**src/rtl/reg_write_arbiter_pkg.sv**
```systemverilog
// Shared types and constants for the round-robin register write arbiter.
package regarb_pkg;

    typedef enum logic [0:0] {
        IDLE  = 1'b0,
        GRANT = 1'b1
    } regarb_state_e;

    localparam int REGARB_NREQ_DEF     = 4;
    localparam int REGARB_WIDTH_DEF    = 4;
    localparam int REGARB_MAX_HOLD_DEF = 8;

    function automatic int regarb_ptr_w(input int nreq);
        return (nreq > 1) ? $clog2(nreq) : 1;
    endfunction

endpackage

```
**src/rtl/reg_write_arbiter_if.sv**
```systemverilog
// Requester-side bus of the register write arbiter; the lock vector exists only
// when REGARB_LOCK_EN is defined.
interface reg_write_arbiter_if
    import regarb_pkg::*;
#(
    parameter int NREQ  = REGARB_NREQ_DEF,
    parameter int WIDTH = REGARB_WIDTH_DEF
);
    localparam int PTR_W = regarb_ptr_w(NREQ);

    logic [NREQ-1:0]       req;
    logic [NREQ*WIDTH-1:0] wdata;
    logic [NREQ-1:0]       gnt;
    logic                  wr_done;
    logic [PTR_W-1:0]      owner;
    logic                  busy;
    logic [WIDTH-1:0]      q;
`ifdef REGARB_LOCK_EN
    logic [NREQ-1:0]       lock;

    modport master (output req, wdata, lock, input gnt, wr_done, owner, busy, q);
    modport slave  (input req, wdata, lock, output gnt, wr_done, owner, busy, q);
`else
    modport master (output req, wdata, input gnt, wr_done, owner, busy, q);
    modport slave  (input req, wdata, output gnt, wr_done, owner, busy, q);
`endif

endinterface

```
**src/rtl/reg_write_arbiter_shared_reg.sv**
```systemverilog
// Shared storage register: asynchronous active-low clear, synchronous write enable.
module shared_reg
    import regarb_pkg::*;
#(
    parameter int WIDTH = REGARB_WIDTH_DEF
) (
    input  logic             clk,
    input  logic             rst,
    input  logic             we_i,
    input  logic [WIDTH-1:0] d_i,
    output logic [WIDTH-1:0] q_o
);

    logic [WIDTH-1:0] data_q;

    // Storage element, loaded only when the arbiter commits a write.
    always_ff @(posedge clk or negedge rst) begin
        if (!rst) begin
            data_q <= {WIDTH{1'b0}};
        end else if (we_i) begin
            data_q <= d_i;
        end
    end

    assign q_o = data_q;

endmodule

```
**src/rtl/reg_write_arbiter.sv**
```systemverilog
// Round-robin arbiter sharing one register among NREQ writers.
// Optional grant locking with a MAX_HOLD bound is enabled by REGARB_LOCK_EN.
module reg_write_arbiter
    import regarb_pkg::*;
#(
    parameter int NREQ     = REGARB_NREQ_DEF,
    parameter int WIDTH    = REGARB_WIDTH_DEF,
    parameter int MAX_HOLD = REGARB_MAX_HOLD_DEF
) (
    input  logic          clk,
    input  logic          rst,
    reg_write_arbiter_if.slave bus
);

    localparam int               PTR_W    = regarb_ptr_w(NREQ);
    localparam logic [PTR_W-1:0] LAST_IDX = PTR_W'(NREQ - 1);

    if (NREQ < 2 || NREQ > 8 || MAX_HOLD < 1) begin : g_param_check
        $error("reg_write_arbiter: NREQ must be 2..8 and MAX_HOLD at least 1");
    end

    regarb_state_e    state_q, state_d;
    logic [PTR_W-1:0] ptr_q, ptr_d;
    logic [PTR_W-1:0] owner_q, owner_d;
    logic [NREQ-1:0]  gnt_q, gnt_d;
    logic             commit_q, commit_d;
    logic             wr_done_q;
    logic             we_s;
    logic             hold_s;
    logic [WIDTH-1:0] wdata_sel_s;
    logic [WIDTH-1:0] q_s;
    logic [PTR_W-1:0] ptr_next_s;
    logic [PTR_W:0]   pick_idle_s;
    logic [PTR_W:0]   pick_next_s;

    // Returns {found, index} of the first set bit at or after start, modulo NREQ.
    function automatic logic [PTR_W:0] rr_pick(input logic [NREQ-1:0] r,
                                               input logic [PTR_W-1:0] start);
        logic [PTR_W:0] res;
        int             idx;
        res = {(PTR_W + 1){1'b0}};
        for (int k = NREQ - 1; k >= 0; k--) begin
            idx = (int'(start) + k) % NREQ;
            if (r[idx]) begin
                res = {1'b1, PTR_W'(idx)};
            end
        end
        return res;
    endfunction

    function automatic logic [NREQ-1:0] onehot(input logic [PTR_W-1:0] i);
        return {{(NREQ - 1){1'b0}}, 1'b1} << i;
    endfunction

    assign wdata_sel_s = bus.wdata[owner_q*WIDTH +: WIDTH];
    assign ptr_next_s  = (owner_q == LAST_IDX) ? {PTR_W{1'b0}} : owner_q + 1'b1;
    assign pick_idle_s = rr_pick(bus.req, ptr_q);
    // In GRANT, gnt_q masks the current owner so it cannot win back-to-back.
    assign pick_next_s = rr_pick(bus.req & ~gnt_q, ptr_next_s);

`ifdef REGARB_LOCK_EN
    localparam int HOLD_W = $clog2(MAX_HOLD + 1);

    logic [HOLD_W-1:0] hold_q, hold_d;

    assign hold_s = (state_q == GRANT) && bus.lock[owner_q] && bus.req[owner_q]
                    && (hold_q < HOLD_W'(MAX_HOLD - 1));

    // Hold counter: counts extra cycles of a locked grant, cleared otherwise.
    always_comb begin
        hold_d = {HOLD_W{1'b0}};
        if (hold_s) begin
            hold_d = hold_q + 1'b1;
        end else begin
            hold_d = {HOLD_W{1'b0}};
        end
    end

    // Hold counter register.
    always_ff @(posedge clk or negedge rst) begin
        if (!rst) begin
            hold_q <= {HOLD_W{1'b0}};
        end else begin
            hold_q <= hold_d;
        end
    end
`else
    assign hold_s = 1'b0;
`endif

    // Next-state, grant selection and write enable.
    always_comb begin
        state_d  = state_q;
        ptr_d    = ptr_q;
        owner_d  = owner_q;
        gnt_d    = {NREQ{1'b0}};
        we_s     = 1'b0;
        commit_d = 1'b0;
        case (state_q)
            IDLE: begin
                if (pick_idle_s[PTR_W]) begin
                    state_d = GRANT;
                    owner_d = pick_idle_s[PTR_W-1:0];
                    gnt_d   = onehot(pick_idle_s[PTR_W-1:0]);
                end else begin
                    state_d = IDLE;
                end
            end
            GRANT: begin
                we_s     = bus.req[owner_q];
                commit_d = bus.req[owner_q];
                if (hold_s) begin
                    gnt_d = gnt_q;
                end else if (pick_next_s[PTR_W]) begin
                    ptr_d   = ptr_next_s;
                    owner_d = pick_next_s[PTR_W-1:0];
                    gnt_d   = onehot(pick_next_s[PTR_W-1:0]);
                end else begin
                    ptr_d   = ptr_next_s;
                    state_d = IDLE;
                end
            end
            default: begin
                state_d = IDLE;
            end
        endcase
    end

    // Arbiter state and registered outputs; wr_done trails the commit by one cycle.
    always_ff @(posedge clk or negedge rst) begin
        if (!rst) begin
            state_q   <= IDLE;
            ptr_q     <= {PTR_W{1'b0}};
            owner_q   <= {PTR_W{1'b0}};
            gnt_q     <= {NREQ{1'b0}};
            commit_q  <= 1'b0;
            wr_done_q <= 1'b0;
        end else begin
            state_q   <= state_d;
            ptr_q     <= ptr_d;
            owner_q   <= owner_d;
            gnt_q     <= gnt_d;
            commit_q  <= commit_d;
            wr_done_q <= commit_q;
        end
    end

    shared_reg #(.WIDTH(WIDTH)) u_shared_reg (
        .clk  (clk),
        .rst  (rst),
        .we_i (we_s),
        .d_i  (wdata_sel_s),
        .q_o  (q_s)
    );

    assign bus.gnt     = gnt_q;
    assign bus.owner   = owner_q;
    assign bus.busy    = (state_q == GRANT);
    assign bus.wr_done = wr_done_q;
    assign bus.q       = q_s;

endmodule
```
**src/flat_wrapper.sv**
```systemverilog
// flat-port wrapper written by rule: the top's interface ports become plain ports
module reg_write_arbiter_flat import regarb_pkg::*;
#(
    parameter int NREQ     = REGARB_NREQ_DEF,
    parameter int WIDTH    = REGARB_WIDTH_DEF,
    parameter int MAX_HOLD = REGARB_MAX_HOLD_DEF
)
  (clk, rst, bus_req, bus_wdata, bus_gnt, bus_wr_done, bus_owner, bus_busy, bus_q);
  reg_write_arbiter_if #(.NREQ(NREQ), .WIDTH(WIDTH)) bus_i ();
  input  logic clk;
  input  logic rst;
  input wire logic [$bits(bus_i.req)-1:0] bus_req;
  input wire logic [$bits(bus_i.wdata)-1:0] bus_wdata;
  output wire logic [$bits(bus_i.gnt)-1:0] bus_gnt;
  output wire logic [$bits(bus_i.wr_done)-1:0] bus_wr_done;
  output wire logic [$bits(bus_i.owner)-1:0] bus_owner;
  output wire logic [$bits(bus_i.busy)-1:0] bus_busy;
  output wire logic [$bits(bus_i.q)-1:0] bus_q;
  assign bus_i.req = bus_req;
  assign bus_i.wdata = bus_wdata;
  assign bus_gnt = bus_i.gnt;
  assign bus_wr_done = bus_i.wr_done;
  assign bus_owner = bus_i.owner;
  assign bus_busy = bus_i.busy;
  assign bus_q = bus_i.q;
  reg_write_arbiter #(.NREQ(NREQ), .WIDTH(WIDTH), .MAX_HOLD(MAX_HOLD)) u_core (.clk(clk), .rst(rst), .bus(bus_i));
endmodule
```
**config.mk**
```make
export PLATFORM = asap7
export DESIGN_NAME = reg_write_arbiter_flat
export DESIGN_NICKNAME = d
export VERILOG_FILES = /design/src/rtl/reg_write_arbiter_pkg.sv /design/src/rtl/reg_write_arbiter_if.sv /design/src/rtl/reg_write_arbiter_shared_reg.sv /design/src/rtl/reg_write_arbiter.sv /design/src/flat_wrapper.sv
export SDC_FILE = /design/constraint.sdc
export NUM_CORES = 1
export LEC_CHECK = 0
export ABC_AREA = 0
export ABC_CLOCK_PERIOD_IN_PS = 260
export BUFFER_PORTS_ARGS = -buffer_cell BUFx2_ASAP7_75t_R
export CORE_ASPECT_RATIO = 1.4
export CORE_UTILIZATION = 40
export CORNER = TC
export DETAILED_ROUTE_END_ITERATION = 16
export PLACE_DENSITY = 0.76
export SLEW_MARGIN = 25
export SYNTH_ARGS = -nofsm -noshare
export SYNTH_HDL_FRONTEND = slang
export SYNTH_HIERARCHICAL = 1
export SYNTH_MINIMUM_KEEP_SIZE = 0
export SYNTH_SLANG_ARGS = --single-unit
```
**constraint.sdc**
```tcl
# times in ps, capacitances in fF
create_clock -name clk -period 260 [get_ports clk]
set_clock_uncertainty 5 [all_clocks]
set_input_delay 0 -clock clk [delete_from_list [all_inputs] [get_ports clk]]
set_output_delay 0 -clock clk [all_outputs]
set_load 10 [all_outputs]
```
=== Word level (Yosys, flattened, before mapping) ===
Cells that the tools add are included.

* Register bits after elaboration: 15

* Add/subtract/negate cells: 7
* $lt $le $gt $ge: 9
* Equality and inequality tests: 3
* Shifts and indexed selects: 3
* Multiplexer cells: 43
* Bitwise operators: 9
* Reductions and logical operators: 7

{| class="wikitable"
|+ Operators by type and width
! operator !! number
|-
| $lt 3x4->1 const B || 6
|-
| $mux 3 || 8
|-
| $bmux 1 s2 || 9
|-
| $mux 1 || 18
|-
| $shiftx 16x5->4 || 1
|-
| $reduce_or 2->1 || 6
|-
| $lt 2x3->1 const B || 3
|-
| $add 2x2->2 const B || 4
|-
| $mux 4 || 2
|-
| $pmux 4 s2 || 1
|-
| $shl 1x2->4 const A || 2
|-
| $add 2x1->2 const B || 3
|-
| $and 1x1->1 const A || 6
|-
| $mux 2 || 3
|-
| $and 4x4->4 || 1
|-
| $not 4->4 || 1
|-
| $pmux 2 s2 || 1
|-
| $eq 2x2->1 const B || 1
|-
| $ne 2x1->1 const B || 1
|-
| $ne 2x2->1 const B || 1
|-
| $pmux 1 s2 || 1
|-
| $reduce_and 2->1 || 1
|-
| $not 1->1 || 1
|}

=== Depth between registers and ports, before layout ===
Gate-level depths: netlist of run 1.

* Depth after elaboration: 15
* Depth in mapped cells: 9

=== Modules after synthesis ===
Netlist of run 1, hierarchy kept.

{| class="wikitable"
|+ By module, submodules not included
! module !! times used !! cells each !! area each (um^2) !! seq. area each (um^2)
|-
| reg_write_arbiter || 1 || 115 || 13.545 || 4.170
|-
| shared_reg || 1 || 18 || 2.639 || 1.516
|}

=== Worst setup path before layout of run 1 ===
No wires, ideal clock.

* Kind: register to register
* From: reg u_core.owner_q[0], in the netlist u_core/bus.owner[0]
* To: reg u_core.u_shared_reg.data_q[2], in the netlist u_core/u_shared_reg/q_o[2]
* Library setup time: 18.7 ps
* Arrival time: 249.8 ps
* Path slack: -13.5 ps
* Stages on the path, launching flop included: 9
* Buffers on the path: 3
* Cells stage by stage: DFFASRHQNx1 > BUFx3 > INVx1 > BUFx2 > AO21x1 > OA211x2 > BUFx6f > NOR2x1 > AO21x2

* Word-level cells in the longest chain between the ends: 3

{| class="wikitable"
|+ Ends and longest elaborated chain
! element !! RTL line !! RTL
|-
| from (decl) || reg_write_arbiter.sv:24 || <nowiki>logic [PTR_W-1:0] owner_q, owner_d;</nowiki>
|-
| from (signal assigned) || reg_write_arbiter.sv:134 || <nowiki>owner_q <= {PTR_W{1'b0}};</nowiki>
|-
| from (signal assigned) || reg_write_arbiter.sv:141 || <nowiki>owner_q <= owner_d;</nowiki>
|-
| $bmux 1 s2 || - ||
|-
| $mux 1 (2 in a row) || - ||
|-
| net u_core.commit_d || reg_write_arbiter.sv:26 || <nowiki>logic commit_q, commit_d;</nowiki>
|-
| to (signal assigned) || reg_write_arbiter_shared_reg.sv:19 || <nowiki>data_q <= {WIDTH{1'b0}};</nowiki>
|-
| to (signal assigned) || reg_write_arbiter_shared_reg.sv:21 || <nowiki>data_q <= d_i;</nowiki>
|-
| to (decl) || reg_write_arbiter_shared_reg.sv:14 || <nowiki>logic [WIDTH-1:0] data_q;</nowiki>
|}

The timed path passes the listed nets, and every way through them passes these cells. The select of a mux whose other input is x is not followed.
A chain may end at the register's enable or synchronous reset.

=== Worst setup path after layout of run 1 ===
* From: reg u_core.owner_q[0], in the netlist u_core/bus.owner[0]
* To: reg u_core.u_shared_reg.data_q[0], in the netlist u_core/u_shared_reg/q_o[0]

The elaborated chain is that of the path after synthesis.

==> impl_metrics.yaml, run 1 <==
run_status:
  outcome: "finished, final reports clean"
setup_path:
  worst_path_required_ps: 283
  arrival_time_at_the_worst_endpoint_ps: 281
  category_of_the_worst_setup_path_capture_point: "register"
  critPathTopFamily: "compound AO/OA/AOI/OAI gates"
  crit_path_cell_trace: "BUFx6f > NAND2x1 > OA211x2 > INVx1 > OA211x2 > NOR2x1 > AO21x2"
  worstSetupStartpointType: "register"
  crit_path_frequent_cell: "OA211x2"
  criticalPathCategory: "reg2reg"
  crit_path_max_fanout: 9
  critical_path.slowest_cell: "DFFASRHQNx1"
  worst-path-buf-inv: 2
  crit_start: "u_core/bus.owner[0]$_DFFE_PN0P_"
  worst_r2r_start: "u_core/bus.owner[0]$_DFFE_PN0P_"
  worst_path_largest_cell_delay_ps: 73
die:
  chipHeight_um: 9.53
  core_region_area_um2: 39.0
  fp.dieArea_um2: 70.2
  design.portCount: 34
  initial_utilization_pct: 41.5
  die_width_um: 7.38
  std_cell_rows: 27
pwr:
  cellPowerDensity_nw_per_um2: 29500
  cellLeakagePower_uw: 0.0140
  power.ir.vdd_worst_mv: 13.4
synth:
  syn_area_um2: 16.2
  netlist.top_cell.by_area: "DFFASRHQNx1"
  ys.flop_type: "DFFASRHQNx1"
  synth_warnings: 34
  synth_async_sr_flop_share_pct: 100
  netlist-cell-type-count: 28
  area_contributors_post_synth: "DFFASRHQNx1, AO21x1, AND2x2"
  syn_inst: 133
  yosysSeqAreaShare_pct: 35.1
  synth_most_common_cell: "INVx1"
  ys_ff_latch: 15
  syn-mean-instance-area_um2: 0.122
  synth_common_cells: "INVx1, AO21x1, DFFASRHQNx1"
  synth.top_cell.area_share_pct: 35.1
route:
  drcViolationCount: 0
  postRouteWirelength_um: 379
  dr_total_vias: 1414
  drt_first_pass_iters: 3
  ant_nets: 0
  drt_first_iter_violations: 16
  wl_per_cell_um: 1.58
  sum_of_routed_wire_segments_on_m2_um: 121
  m4_wire_len_um: 42
  wl_m3_um: 201
  drt-vias-per-instance: 5.89
placed_design:
  hpwl_um: 289
  placed_area_um2: 20.4
  port-buffer-count: 33
  gpl.final_weighted_congestion: 0.492
  worst_slack_at_placement_ps: 6.81
  dp_cells: 230
global_routing:
  overflow: 0
  vias_in_the_first_global_route: 1354
  grt_max_degree: 16
  grt_first_pass_wirelength_um: 593
  global_route.usage.total_pct: 6.71
clock_tree:
  cts-root-to-sink-buffers: 2
  cts_tree: "built"
  cts_max_level: 1
  clk_pin_slew_worst_paths_ps: 28
  number_of_cts_inserted_buffers: 3
  cts.sink_count: 15
  cts.root.buffer_cell: "BUFx2"
  latest_clock_arrival_within_the_worst_skew_pair_ps: 44
timing:
  max_freq_mhz: 3890
  worst_tran_pin_value_ps: 68.5
  final-hold-violation-count: 0
  final.period_utilization_pct: 99.0
  fin_ws_ps: 2.62
  period_minus_slack_ps: 257
  slew_violations: 0
  slew-limit-headroom_pct: 78.6
  setup_viol: 0
final_layout:
  layout.cell_area.non_filler_um2: 21.4
  nNetsFinal: 209
  area_growth_syn_to_layout_pct: 32.2
  finalNonFillerCells: 240
  drive_above_1_share_pct: 44.6
  fillerInstances: 226
  n_antenna_cell: 0
min_path:
  worstHoldPathType: "in2reg"
  hp-start: "bus_wdata[7]"
job:
  timing.max_cap.violations: 0
through the flow:
step	hold WS, ps	total power, uW	util [%]	setup TNS, ps
final	9.97	630	54.9	0
after detailed placement	5.13	565	52.4	0
after CTS	8.73	617	54.2	0
after global placement	5.33	559	52.4	0
after floorplan	-26.2	506	-	0
after global routing	6.19	650	54.9	-3.41
cells by family (layout without fill, tap and decap cells):
logic type	Yosys count	count (layout)	share of synthesized area (%)
other	2	15	0.541
DFF	15	15	35.1
and+or+nand+nor	41	41	22.3
AOI/OAI and AO/OA	43	44	29.4
xor gates and xnor gates	1	1	0.991
buffers and inverters	31	70	11.6
registers in the layout, indices dropped and copies added (netlist names):
signal                   count
u_core/bus.busy              1
u_core/bus.gnt               4
u_core/bus.owner             2
u_core/bus.wr_done           1
u_core/commit_q              1
u_core/ptr_q                 2
u_core/u_shared_reg/q_o      4
area by class of cell:
type	instances	area [um2]	area share [%]
Tie cell	15	0.656	3.07
Sequential cell	15	5.69	26.6
Tap cell	54	1.57	7.36
Multi-Input combinational cell	86	8.65	40.4
Clock buffer	4	0.423	1.98
Timing Repair Buffer	45	3.46	16.2
Inverter	21	0.948	4.43
worst register-to-register path: cells and delay by family (launching register included):
| kind | cells | stage delay [ps] |
|---|---|---|
| buffers and inverters | 2 | 39 |
| DFF | 1 | 73 |
| and+or+nand+nor | 2 | 30 |
| AOI/OAI and AO/OA | 3 | 95 |
repair_timing:
item | 4_1_cts | 5_1_grt
resized for setup | 0 | 1
setup endpoints to repair | 0 | 4
setup buffers | 0 | 1
hold buffers | 4 | 0
endpoints found under the hold margin | 15 | 0
power by group:
part	total, uW	leakage [uW]	internal, uW	switching, uW
Sequential	148	0.00258	115	33.1
Combinational	431	0.0109	184	247
Clock	50.7	0.000512	27.9	22.8
metal layers:
layer  share of wire [%]  global-route usage, %  up-vias
M1                     -                      -      539
M2                    32                   12.5      760
M3                    53                   14.8       99
M4                    11                   2.48       16
M5                   3.7                   2.46        0
M6                     0                      0        0
M7                     0                      0        -
cell usage in the layout, fill, tap and decap left out, types with 2 or more instances in the layout:
master and n:
OR2x2 4, AOI211x1 2, OR3x1 2, AND3x1 4
NAND2x1 8, BUFx3 7, AO21x2 4, DFFASRHQNx1 15
INVx1 19, AO32x1 6, AOI22x1 3, TIEHIx1 15
NOR2x1 8, AO21x1 15, OA21x2 4, OA211x2 5
INVx2 2, AND2x2 13, BUFx2 40
final timing paths:
check                           cells after the start                                     end  slack, ps
worst min register to register                      1            u_core/bus.wr_done$_DFF_PN0_         44
min in group asynchronous                           5             u_core/ptr_q[1]$_DFFE_PN0P_         13
worst min-delay path                                4  u_core/u_shared_reg/q_o[3]$_DFFE_PN0P_         10
worst max-delay path                                7  u_core/u_shared_reg/q_o[0]$_DFFE_PN0P_          3
max in group asynchronous                           5             u_core/bus.gnt[0]$_DFF_PN0_        213
worst max register to register                      7  u_core/u_shared_reg/q_o[0]$_DFFE_PN0P_          3
Power figures use the tool's default switching activity.
==> run 2: changes to the inputs <==
ABC_CLOCK_PERIOD_IN_PS = 214   (was 260)
GPL_ROUTABILITY_DRIVEN = 0   (was default)
clock period = 214 ps   (was 260 ps; I/O delays follow)
==> run 2 against run 1 <==
Net effect: largest power group unchanged; maximum frequency increased by 4.3%; sequential cell count unchanged; the run now ends with setup timing unresolved; worst hold slack improved by 1.4 ps; wire length increased by 1.6%; clock power increased by 21%; die area unchanged; clock-buffer cell count unchanged; via count increased by 2.9%; register-to-register slack got worse by 35 ps; sequential share of layout area decreased by 1.8 points.
==> impl_metrics.yaml, run 2 (synthesis results as in run 1) <==
placed_design:
  port-buffer-count: 33
  hpwl_um: 298
  worst_slack_at_placement_ps: -35.7
  placed_area_um2: 21.1
  dp_cells: 236
route:
  drt-vias-per-instance: 5.77
  ant_nets: 0
  drt_first_pass_iters: 3
  dr_total_vias: 1455
  drcViolationCount: 0
  postRouteWirelength_um: 385
  wl_per_cell_um: 1.53
  drt_first_iter_violations: 30
timing:
  slew-limit-headroom_pct: 79.1
  final.hold.worst_slack_ps: 11.4
  slew_violations: 0
  period_minus_slack_ps: 247
  fin_ws_ps: -32.8
  worst_tran_pin_value_ps: 66.8
  rsz0062_at_grt: "yes"
  setup_viol: 12
  max_freq_mhz: 4050
  final.period_utilization_pct: 115
  final-hold-violation-count: 0
  timing.setup.tns_ps: -253
final_layout:
  mostFrequentLayoutCells: "BUFx2, BUFx3, INVx1"
  nNetsFinal: 221
  leading_cell_type_in_the_layout_fill_and_taps_excluded: "BUFx2"
  n_antenna_cell: 0
  fillerInstances: 203
  drive_above_1_share_pct: 49.5
  area_growth_syn_to_layout_pct: 41.8
  layout.cell_area.non_filler_um2: 22.9
  finalNonFillerCells: 252
  layout.area.seq_um2: 5.69
  multi_input_comb_area_um2: 8.66
die:
  std_cell_rows: 27
  core_region_area_um2: 39.0
  die_width_um: 7.38
  chipHeight_um: 9.53
  design.portCount: 34
  fp.dieArea_um2: 70.2
  initial_utilization_pct: 41.5
pwr:
  share_seq_of_total_power_pct: 21.1
  power_frac_clock_pct: 7.3
  internal_power_consumption_uw: 460
  cellPowerDensity_nw_per_um2: 36700
  cellLeakagePower_uw: 0.0163
  pwr-share-comb_pct: 71.6
  switching_share_pct: 45.5
  power.ir.vdd_worst_mv: 16.3
  net-switching-power_uw: 384
setup_path:
  arrival_time_at_the_worst_endpoint_ps: 269
  worstSetupStartpointType: "register"
  crit_path_max_fanout: 10
  criticalPathCategory: "reg2reg"
  timing.reg2reg.setup_slack_ps: -33
  category_of_the_worst_setup_path_capture_point: "register"
  worst_path_required_ps: 236
global_routing:
  overflow: 0
  grt_first_pass_wirelength_um: 620
  grt_max_degree: 16
  vias_in_the_first_global_route: 1374
  global_route.usage.total_pct: 6.99
clock_tree:
  cts-root-to-sink-buffers: 2
  cts_max_level: 1
  number_of_cts_inserted_buffers: 3
  cts.root.buffer_cell: "BUFx2"
  latest_clock_arrival_within_the_worst_skew_pair_ps: 43
  clk_pin_slew_worst_paths_ps: 28
  cts_tree: "built"
  cts.sink_count: 15
run_status:
  failing_checks: "setup timing"
  outcome: "complete, but fails checks"
job:
  timing.max_cap.violations: 0
min_path:
  worstHoldPathType: "in2reg"
==> run 2: routing by layer <==
| metal | vias to the layer above | track usage, % | part of all wire, % | routed length [um] |
|---|---|---|---|---|
| M3 | 100 | 15.7 | 54 | 207 |
| M5 | 0 | 2.10 | 3.1 | 12 |
| M1 | 563 | - | - | - |
| M6 | 0 | 0 | 0 | 0 |
| M2 | 779 | 13.6 | 30 | 114 |
| M4 | 13 | 2.23 | 13 | 50 |
| M7 | - | 0 | 0 | 0 |
==> run 2: final timing paths <==
kind	startpoint	to	depth (start not counted)
worst max-delay path	u_core/bus.owner[0]$_DFFE_PN0P_	u_core/u_shared_reg/q_o[0]$_DFFE_PN0P_	7
worst min-delay path	bus_wdata[5]	u_core/u_shared_reg/q_o[1]$_DFFE_PN0P_	4
worst max register to register	u_core/bus.owner[0]$_DFFE_PN0P_	u_core/u_shared_reg/q_o[0]$_DFFE_PN0P_	7
worst min register to register	u_core/commit_q$_DFF_PN0_	u_core/bus.wr_done$_DFF_PN0_	1
max in group asynchronous	rst	u_core/bus.gnt[3]$_DFF_PN0_	5
min in group asynchronous	rst	u_core/ptr_q[1]$_DFFE_PN0P_	5
==> run 2: final cells by class <==
class / instances / area share (%)
multi-input cells: 86 / 37.7
flip-flops and latches: 15 / 24.8
repair buffers: 57 / 21.6
well taps: 54 / 6.86
inverters: 21 / 4.32
tie cells: 15 / 2.86
clock buffers: 4 / 1.84
==> run 2: through the flow <==
step	util, %	power (uW)
global placement	54.0	709
CTS	58.5	837
floorplan	-	619
detailed placement	54.0	718
global route	58.9	868
finish	58.9	843
==> run 2: worst max-delay path: stages, from the launching register on <==
cell and delay, ps:
DFFASRHQNx1 69, BUFx6f 28, NAND2x1 10, OA211x2 29, INVx2 8, OA211x2 47, NOR2x1 15, AO21x2 19
==> run 2: timing repair <==
item,in CTS,in global routing
hold endpoints to repair,15,0
pin swaps,7,2
resized for setup,12,3
gates cloned,1,0
hold buffers,4,0
setup buffers,6,1
endpoints found under the setup margin,14,14
==> run 2: power by group through the flow <==
stage          Combinational (uW)  Clock, uW  Sequential (uW)
6_report                      604       61.3              178
5_1_grt                       623       65.2              180
4_1_cts                       597       62.1              178
3_5_place_dp                  535          0              183
3_3_place_gp                  527          0              182
2_1_floorplan                 448          0              171
==> run 3: changes to the inputs <==
CORE_UTILIZATION = 48   (was 40)
PLACE_DENSITY = 0.86   (was 0.76)
==> run 3 against run 2 <==
Net effect: the flow still finishes with violations (setup timing); sequential power is essentially flat; sequential cell count is the same; register-to-register slack lost 5 ps; non-clock buffer count grew 7; die area shrank 13%; critical path depth grew 1; largest cell class unchanged; largest power group unchanged.
==> impl_metrics.yaml, run 3 (synthesis results as in run 1) <==
route:
  wl_m3_um: 223
  drt-vias-per-instance: 5.62
  ant_nets: 0
  wl_per_cell_um: 1.55
  postRouteWirelength_um: 393
  sum_of_routed_wire_segments_on_m2_um: 125
  drt_first_iter_violations: 17
  dr_total_vias: 1427
  drt_first_pass_iters: 2
  m4_wire_len_um: 29
  drcViolationCount: 0
pwr:
  net-switching-power_uw: 391
  cellPowerDensity_nw_per_um2: 37500
  total_power_uw: 883
  internal_power_consumption_uw: 491
  cellLeakagePower_uw: 0.0173
  power.ir.vdd_worst_mv: 13.3
  pwr-share-comb_pct: 73.0
  power_frac_clock_pct: 7.1
  switching_share_pct: 44.3
  share_seq_of_total_power_pct: 19.9
die:
  std_cell_rows: 25
  die_width_um: 6.91
  fp.dieArea_um2: 61.3
  initial_utilization_pct: 49.3
  chipHeight_um: 8.87
  core_region_area_um2: 32.8
  design.portCount: 34
timing:
  rsz0062_at_grt: "yes"
  fin_ws_ps: -37.7
  worst_tran_pin_value_ps: 68.4
  final-hold-violation-count: 0
  max_freq_mhz: 3970
  period_minus_slack_ps: 252
  slew-limit-headroom_pct: 78.6
  slew_violations: 0
  setup_viol: 13
  timing.setup.tns_ps: -355
  final.period_utilization_pct: 118
  final.hold.worst_slack_ps: 6.43
final_layout:
  mostFrequentLayoutCells: "BUFx2, BUFx3, INVx1"
  drive_above_1_share_pct: 50.5
  layout.cell_area.non_filler_um2: 23.5
  nNetsFinal: 227
  n_antenna_cell: 0
  finalNonFillerCells: 254
  leading_cell_type_in_the_layout_fill_and_taps_excluded: "BUFx2"
  area_growth_syn_to_layout_pct: 45.3
setup_path:
  crit_path_cell_trace: "BUFx3 > NAND2x1 > OA211x2 > INVx1 > OA211x2 > BUFx6f > NOR2x1 > AO21x2"
  criticalPathCategory: "reg2reg"
  critPathTopFamily: "compound AO/OA/AOI/OAI gates"
  crit_path_frequent_cell: "OA211x2"
  crit_path_max_fanout: 4
  timing.reg2reg.setup_slack_ps: -38
  worst_path_largest_cell_delay_ps: 69
  critical_path.slowest_cell: "DFFASRHQNx1"
  worstSetupStartpointType: "register"
  arrival_time_at_the_worst_endpoint_ps: 276
  worst-path-buf-inv: 3
  category_of_the_worst_setup_path_capture_point: "register"
  worst_path_required_ps: 239
job:
  timing.max_cap.violations: 0
min_path:
  worstHoldPathType: "in2reg"
global_routing:
  overflow: 0
  grt_first_pass_wirelength_um: 621
  vias_in_the_first_global_route: 1397
  grt_max_degree: 16
  global_route.usage.total_pct: 7.97
clock_tree:
  cts_max_level: 1
  number_of_cts_inserted_buffers: 3
  cts-root-to-sink-buffers: 2
  latest_clock_arrival_within_the_worst_skew_pair_ps: 45
  cts.sink_count: 15
  cts.root.buffer_cell: "BUFx2"
  cts_tree: "built"
  clk_pin_slew_worst_paths_ps: 29
placed_design:
  hpwl_um: 299
  port-buffer-count: 33
  placed_area_um2: 21.2
  dp_cells: 235
run_status:
  outcome: "complete, but fails checks"
  failing_checks: "setup timing"
## run 3: final cells by class
type,instances,area (um2)
Clock buffer,4,0.423
Fill cell,180,9.29
Inverter,21,0.991
Multi-Input combinational cell,85,8.60
Sequential cell,15,5.69
Tap cell,50,1.46
Tie cell,15,0.656
Timing Repair Buffer,64,5.70
## run 3: tightest hold or removal path, cell delays in order
cell     delay, ps
BUFx2           23
AOI21x1         13
OAI22x1         13
AO32x1          25
## run 3: power by group through the flow
stage / Combinational, uW / Clock, uW / Sequential, uW
global placement: 535 / 0 / 184
detailed placement: 541 / 0 / 186
CTS: 619 / 62.9 / 176
global route: 667 / 65.8 / 178
finish: 644 / 62.6 / 176
floorplan: 448 / 0 / 171
## run 3: worst paths after layout
path	start	to	depth (start not counted)
setup / recovery	u_core/bus.owner[0]$_DFFE_PN0P_	u_core/u_shared_reg/q_o[1]$_DFFE_PN0P_	8
hold / removal	bus_req[1]	u_core/bus.gnt[0]$_DFF_PN0_	4
setup reg to reg	u_core/bus.owner[0]$_DFFE_PN0P_	u_core/u_shared_reg/q_o[1]$_DFFE_PN0P_	8
hold reg to reg	u_core/commit_q$_DFF_PN0_	u_core/bus.wr_done$_DFF_PN0_	1
max in group asynchronous	rst	u_core/bus.owner[1]$_DFFE_PN0P_	5
min in group asynchronous	rst	u_core/u_shared_reg/q_o[1]$_DFFE_PN0P_	5
## run 3: metrics by stage
step	worst slack, ps	utilization (%)
final	-37.7	71.7
after global routing	-45.0	71.7
after CTS	-36.7	70.4
after detailed placement	-38.8	64.6
after global placement	-34.0	64.6
after floorplan	-40.1	-
## run 3: metal layers
layer  GRT usage, %  vias up  share of wire (%)
M6                0        0                  0
M5             3.25        0                3.6
M4             1.60       15                7.4
M7                0        -                  0
M3             18.8       91                 57
M1                -      572                  -
M2             14.6      749                 32
## run 3: what timing repair did
action,4_1_cts,5_1_grt
hold buffers,4,0
pin swaps,8,3
endpoints found under the setup margin,14,15
endpoints found under the hold margin,15,0
setup buffers,9,2
resized for setup,11,7
